[config.mk]
export PLATFORM = asap7
export DESIGN_NAME = vga_fb_source
export DESIGN_NICKNAME = d
export VERILOG_FILES = /design/src/rtl/vga_fb_pkg.sv /design/src/rtl/vga_line_buf.sv /design/src/rtl/vga_fb_source.sv
export SDC_FILE = /design/constraint.sdc
export NUM_CORES = 2
export LEC_CHECK = 0
export BUFFER_PORTS_ARGS = -buffer_cell BUFx4_ASAP7_75t_R
export CAP_MARGIN = 30
export CORE_MARGIN = 1
export CORE_UTILIZATION = 25
export CORNER = TC
export DETAILED_ROUTE_END_ITERATION = 7
export GPL_ROUTABILITY_DRIVEN = 0
export PLACE_DENSITY = 0.46
export SETUP_SLACK_MARGIN = 10.0
export SKIP_LAST_GASP = 1
export SLEW_MARGIN = 30
export SYNTH_ARGS = -nofsm -noshare
export SYNTH_HDL_FRONTEND = slang
export SYNTH_SLANG_ARGS = --single-unit
[constraint.sdc]
# times in ps, capacitances in fF
create_clock -name i_clk -period 450 [get_ports i_clk]
set_clock_uncertainty 10 [all_clocks]
set_input_delay 90 -clock i_clk [delete_from_list [all_inputs] [get_ports i_clk]]
set_output_delay 90 -clock i_clk [all_outputs]
set_load 10 [all_outputs]
[src/rtl/vga_fb_pkg.sv]
// Shared types and default geometry for the framebuffer pixel source.
// Defaults are derived from the 640x480 timing configuration.
package vga_fb_pkg;

    localparam int DEF_COL_BITS = 4;
    localparam int H_ACTIVE     = 640;
    localparam int V_ACTIVE     = 480;
    localparam int DEF_SCALE    = 4;
    localparam int DEF_FB_W     = H_ACTIVE / DEF_SCALE;
    localparam int DEF_FB_H     = V_ACTIVE / DEF_SCALE;

    typedef enum logic [1:0] {
        IDLE,
        FETCH,
        DRAIN
    } fetch_state_t;

    typedef struct packed {
        logic [DEF_COL_BITS-1:0] r;
        logic [DEF_COL_BITS-1:0] g;
        logic [DEF_COL_BITS-1:0] b;
    } rgb_t;

endpackage

[src/rtl/vga_line_buf.sv]
// Ping-pong line buffer: two banks of DEPTH entries, bank chosen by
// the address MSB; one write port and one registered read port.
module vga_line_buf #(
    parameter int DEPTH = 160,
    parameter int W     = 4,
    parameter int AW    = $clog2(DEPTH) + 1
) (
    input  logic          clk,
    input  logic          we,
    input  logic [AW-1:0] waddr,
    input  logic [W-1:0]  wdata,
    input  logic          re,
    input  logic [AW-1:0] raddr,
    output logic [W-1:0]  rdata
);

    logic [W-1:0] mem [2][DEPTH];

    always_ff @(posedge clk) begin
        if (we)
            mem[waddr[AW-1]][waddr[AW-2:0]] <= wdata;
        if (re)
            rdata <= mem[raddr[AW-1]][raddr[AW-2:0]];
    end

endmodule

[src/rtl/vga_fb_source.sv]
// Palette-indexed framebuffer scan-out with SCALE upscaling, line
// prefetch into a ping-pong buffer and a 2-cycle pixel pipeline.
module vga_fb_source
    import vga_fb_pkg::*;
#(
    parameter int COL_BITS  = DEF_COL_BITS,
    parameter int IDX_BITS  = 4,
    parameter int SCALE     = DEF_SCALE,
    parameter int FB_W      = DEF_FB_W,
    parameter int FB_H      = DEF_FB_H,
    parameter int ADDR_BITS = $clog2(FB_W * FB_H)
) (
    input  logic                  i_clk,
    input  logic                  i_rstn,
    input  logic                  i_en,
    input  logic [9:0]            i_x,
    input  logic [9:0]            i_y,
    input  logic                  i_de,
    output logic [COL_BITS-1:0]   o_r,
    output logic [COL_BITS-1:0]   o_g,
    output logic [COL_BITS-1:0]   o_b,
    output logic                  o_de,
    output logic                  o_mem_rd,
    output logic [ADDR_BITS-1:0]  o_mem_addr,
    input  logic [IDX_BITS-1:0]   i_mem_rdata,
    input  logic                  i_pal_we,
    input  logic [IDX_BITS-1:0]   i_pal_addr,
    input  logic [3*COL_BITS-1:0] i_pal_data,
    output logic                  o_underrun
);

    localparam int SH    = $clog2(SCALE);
    localparam int CW    = $clog2(FB_W);
    localparam int PAL_N = 2 ** IDX_BITS;
    localparam int RGB_W = 3 * COL_BITS;

    fetch_state_t         state, state_nx;
    logic [CW-1:0]        col, col_nx;
    logic [ADDR_BITS-1:0] addr_q, addr_nx, next_base;
    logic                 launch, launch_nx;
    logic                 back_valid, bv_nx;
    logic                 front, front_nx;
    logic                 underrun_nx;
    logic                 de_prev, row_start;
    logic [9:0]           y_row, x_col;

    assign y_row     = i_y >> SH;
    assign x_col     = i_x >> SH;
    assign row_start = i_en && i_de && !de_prev
                    && (i_y[SH-1:0] == '0);

    // Last framebuffer row prefetches row 0 for the next frame.
    assign next_base = (y_row >= 10'(FB_H - 1)) ? '0 :
        ADDR_BITS'(y_row + 10'd1) * ADDR_BITS'(FB_W);

    always_comb begin
        state_nx    = state;
        col_nx      = col;
        addr_nx     = addr_q;
        launch_nx   = launch;
        bv_nx       = back_valid;
        front_nx    = front;
        underrun_nx = o_underrun;
        if (row_start) begin
            underrun_nx = o_underrun | (state != IDLE);
            front_nx    = ~front;
            bv_nx       = 1'b0;
            launch_nx   = 1'b0;
            state_nx    = FETCH;
            col_nx      = '0;
            addr_nx     = next_base;
        end else if (launch) begin
            launch_nx = 1'b0;
            state_nx  = FETCH;
            col_nx    = '0;
            addr_nx   = '0;
        end else begin
            unique case (state)
                FETCH: begin
                    if (col == CW'(FB_W - 1)) begin
                        state_nx = DRAIN;
                    end else begin
                        col_nx  = col + 1'b1;
                        addr_nx = addr_q + 1'b1;
                    end
                end
                DRAIN: begin
                    state_nx = IDLE;
                    bv_nx    = 1'b1;
                end
                default: ;
            endcase
        end
    end

    always_ff @(posedge i_clk) begin
        if (!i_rstn) begin
            state      <= IDLE;
            col        <= '0;
            addr_q     <= '0;
            launch     <= 1'b1;
            back_valid <= 1'b0;
            front      <= 1'b0;
            o_underrun <= 1'b0;
            de_prev    <= 1'b0;
        end else if (i_en) begin
            state      <= state_nx;
            col        <= col_nx;
            addr_q     <= addr_nx;
            launch     <= launch_nx;
            back_valid <= bv_nx;
            front      <= front_nx;
            o_underrun <= underrun_nx;
            de_prev    <= i_de;
        end
    end

    assign o_mem_rd   = (state == FETCH);
    assign o_mem_addr = addr_q;

    // Return path tracks the memory even while frozen, since a held
    // read strobe keeps returning the word for the held address.
    logic          rd_d;
    logic [CW-1:0] col_d;

    always_ff @(posedge i_clk) begin
        if (!i_rstn) begin
            rd_d  <= 1'b0;
            col_d <= '0;
        end else begin
            rd_d  <= o_mem_rd;
            col_d <= col;
        end
    end

    logic                oor, de1, oor1, de_q;
    logic [CW-1:0]       rd_col;
    logic [IDX_BITS-1:0] idx;
    logic [RGB_W-1:0]    rgb_q;
    logic [RGB_W-1:0]    pal [PAL_N];

    assign oor    = x_col >= 10'(FB_W);
    assign rd_col = oor ? '0 : x_col[CW-1:0];

    vga_line_buf #(
        .DEPTH (FB_W),
        .W     (IDX_BITS)
    ) u_line_buf (
        .clk   (i_clk),
        .we    (rd_d),
        .waddr ({~front, col_d}),
        .wdata (i_mem_rdata),
        .re    (i_en),
        .raddr ({front ^ row_start, rd_col}),
        .rdata (idx)
    );

    always_ff @(posedge i_clk) begin
        if (!i_rstn) begin
            de1   <= 1'b0;
            oor1  <= 1'b0;
            rgb_q <= '0;
            de_q  <= 1'b0;
        end else if (i_en) begin
            de1   <= i_de;
            oor1  <= oor;
            rgb_q <= (de1 && !oor1) ? pal[idx] : '0;
            de_q  <= de1;
        end
    end

    always_ff @(posedge i_clk) begin
        if (!i_rstn) begin
            for (int n = 0; n < PAL_N; n++)
                pal[n] <= {3{COL_BITS'(n)}};
        end else if (i_pal_we) begin
            pal[i_pal_addr] <= i_pal_data;
        end
    end

    assign o_r  = i_en ? rgb_q[RGB_W-1 -: COL_BITS] : '0;
    assign o_g  = i_en ? rgb_q[2*COL_BITS-1 -: COL_BITS] : '0;
    assign o_b  = i_en ? rgb_q[COL_BITS-1:0] : '0;
    assign o_de = i_en & de_q;

endmodule

==> results.ini <==
[outcome]
status = complete, but fails checks
violations = setup timing

[timing]
holdWs_ps = 15.4
slew_headroom_pct = 14.3
hold_violations = 0
setup_ws_ps = -56.0
maxSlewViolCount = 0
fin_setup_tns_ps = -387
post-route-min-period_ps = 506
rsz0062_at_grt = yes
setup_violations = 8
max_freq_mhz = 1980
tightest_slew_ps = 274
fin_crit_sh_pct = 112

[floorplan]
dieArea_um2 = 4570
die_w_um = 67.6
initial_core_util_pct = 25.1
coreArea_um2 = 4280
rows = 242
io_pins = 75
die_h_um = 67.6

[finish]
drive_above_1_share_pct = 25.9
area_growth_pct = 8.57
design_area_um2 = 1170
stdcell_count = 9125
diodes = 0
seqCellArea_um2 = 447
multi_input_area_um2 = 562
most-common-layout-cells = AO21x1 (1,532), DFFHQNx1 (1,530), NOR2x1 (1,262)
nNetsFinal = 8375
num-fill-cells = 18108
final_common_cell = AO21x1
final_util_pct = 27.3

[clock_network]
cts_tree = built
cts_buffers = 95
clock-sinks = 1532
cts.root.buffer_cell = BUFx16f
clock_latency_ps = 128
cts_max_level = 3
cts_buffer_depth = 4
clkTransAtPathRegs_ps = 18

[placement]
portBuffers = 72
preCtsSetupSlack_ps = -120
dp.cells = 8894
hpwl_mm = 21.0
placed_cell_area_um2 = 1100

[setup_path]
r2r_setup_slack_ps = -56
critical_path.max_fanout = 67
worstSetupPathType = reg2reg
rr_worst_depth = 11
worstReg2RegStart = de1$_SDFFE_PN0P_
worstSetupEndpointType = register
worstPathRequired_ps = 545
cp.arrival_ps = 601
worstSetupStartpointType = register
cp-startpoint = de1$_SDFFE_PN0P_

[detailed_routing]
wl_per_cell_um = 3.43
drc = 0
dr_wl_m3_mm = 15.2
wl_mm = 31.3
postRouteAntennaNets = 0
initialDrtViolationCount = 1903
wl_m4_mm = 2.06
vias = 78218
routedLengthm2_mm = 13.5
dr.pass1.iters = 4
avgViaCountPerCell = 8.57

[logic_synthesis]
synthTopCellsByArea = DFFHQNx1 (42%), AO21x1 (12%), NOR2x1 (10%)
synth_comb_area_leader = compound AO/OA/AOI/OAI gates
async_flop_share_pct = 0
synth_cell_types = 48
synth_warnings = 1
synth_compound_area_share_pct = 27.3
netlist_instances = 8341
synth-seq-cells = 1532
synth-simple-area-share_pct = 24.6
synth_flop_cell = DFFHQNx1
synth_top_area_cell = DFFHQNx1
yosys.area_share.adder_pct = 0.0746
yosysSeqAreaShare_pct = 41.6
syn_area_um2 = 1070
synth_xor_area_share_pct = 0.328
synth_top_cell_area_share_pct = 41.6
syn_nets = 8388
synth_area_per_cell_um2 = 0.129

[pwr]
max-vdd-ir-drop_v = 0.00400
cellLeakagePower_nw = 1220
finalPower_mw = 9.13
powerDensity_nw_per_um2 = 7820

[global_route]
grtUsageTotal_pct = 7.81
grt_max_degree = 137
grt-ovfl-total = 0
first_global_vias = 67647
grt_pass1_wl_mm = 43.9

[hold_path]
min_path_type = in2reg

[job]
maxCapViolCount = 0

-- flip-flops by register name, indices dropped and copies added (netlist names), named ones only --
register          flops
launch                1
oor1                  1
pal                 192
col                   8
u_line_buf.rdata      4
state                 2
rd_d                  1
o_underrun            1
u_line_buf.mem     1280
col_d                 8
front                 1
rgb_q                12
de_q                  1
de1                   1
o_mem_addr           15
-- cells by family (layout without fill, tap and decap cells) --
family                   count (synthesis)  in the layout
AO/OA/AOI/OAI                         2788           2788
XOR/XNOR                                22             22
adder cells (fa/ha/maj)                  5              5
buffers and inverters                 1006           1062
flip-flops                            1532           1532
AND/OR/NAND/NOR                       2988           2988
-- synth_stat cells, types with 4 or more instances --
cell type,count
AO31x2,10
AO33x2,4
OR5x1,14
OR4x1,12
OA33x2,157
NAND3x1,12
AO221x1,102
AOI21x1,31
OR3x1,92
INVx1,274
AND4x1,53
OA222x2,20
AO211x2,17
NAND2x1,212
BUFx6f,6
OAI21x1,57
AND5x1,9
BUFx2,697
XOR2x2,7
AO32x1,8
BUFx3,26
NOR2x1,1262
AND3x1,910
AOI211x1,89
AO21x1,1533
OR2x2,9
XNOR2x2,15
OA21x2,537
AO222x2,4
AND2x2,398
AOI22x1,6
DFFHQNx1,1532
OA211x2,180
AOI221x1,11
OA31x2,15
-- repair_timing --
action | 4_1_cts | 5_1_grt
hold endpoints to repair | 202 | 0
resized for setup | 34 | 13
endpoints found under the setup margin | 8 | 8
cloned | 2 | 7
pin swaps | 11 | 17
hold buffers | 38 | 0
setup buffers | 7 | 7
-- power breakdown --
group	internal, mW	switching (mW)
registers	4.07	0.0150
logic	0.454	0.538
clock network	2.51	1.54
total	7.03	2.10
-- metal layers --
layer	global-route usage [%]	vias up	part of all wire, %
M7	0.0120	-	0.016
M6	0.0107	2	0.013
M5	1.10	2	1.8
M4	1.15	329	6.6
M3	16.1	3802	48
M2	19.4	44900	43
M1	-	29183	-
-- worst min-delay path by stage --
stage | from | end | slack (ps) | cells past startpoint
after CTS | i_pal_data[5] | pal[9][5]$_SDFFCE_PN0P_ | 0.1 | 3
after global placement | o_underrun$_SDFFE_PN0P_ | o_underrun$_SDFFE_PN0P_ | 44 | 1
after floorplan | u_line_buf.mem[1][193]$_DFFE_PP_ | u_line_buf.mem[1][193]$_DFFE_PP_ | 41 | 1
final | i_rstn | rgb_q[2]$_SDFFE_PN0P_ | 15 | 3
after detailed placement | o_underrun$_SDFFE_PN0P_ | o_underrun$_SDFFE_PN0P_ | 45 | 1
after global routing | i_rstn | rgb_q[2]$_SDFFE_PN0P_ | 4 | 3
-- area by class of cell --
type                       instances  share of cell area [%]
sequential                      1532                    38.3
multi-input combinational       5803                    48.1
clock buffer                     143                    4.31
timing repair buffer             622                    6.21
inverter                         274                    1.03
clock inverter                    23                   0.214
tap                              728                    1.82
-- worst max-delay path, cell delays in order, from the launching register on --
cell and delay [ps]:
DFFHQNx1 54, AND3x2 33, AO21x2 44, BUFx6f 28, BUFx24 31, AND3x1 36
OA33x2 40, AND3x1 21, OA33x2 45, AOI21x1 30, AO211x2 43, AO31x2 25
Note: power is estimated with default switching activity, not from simulation.
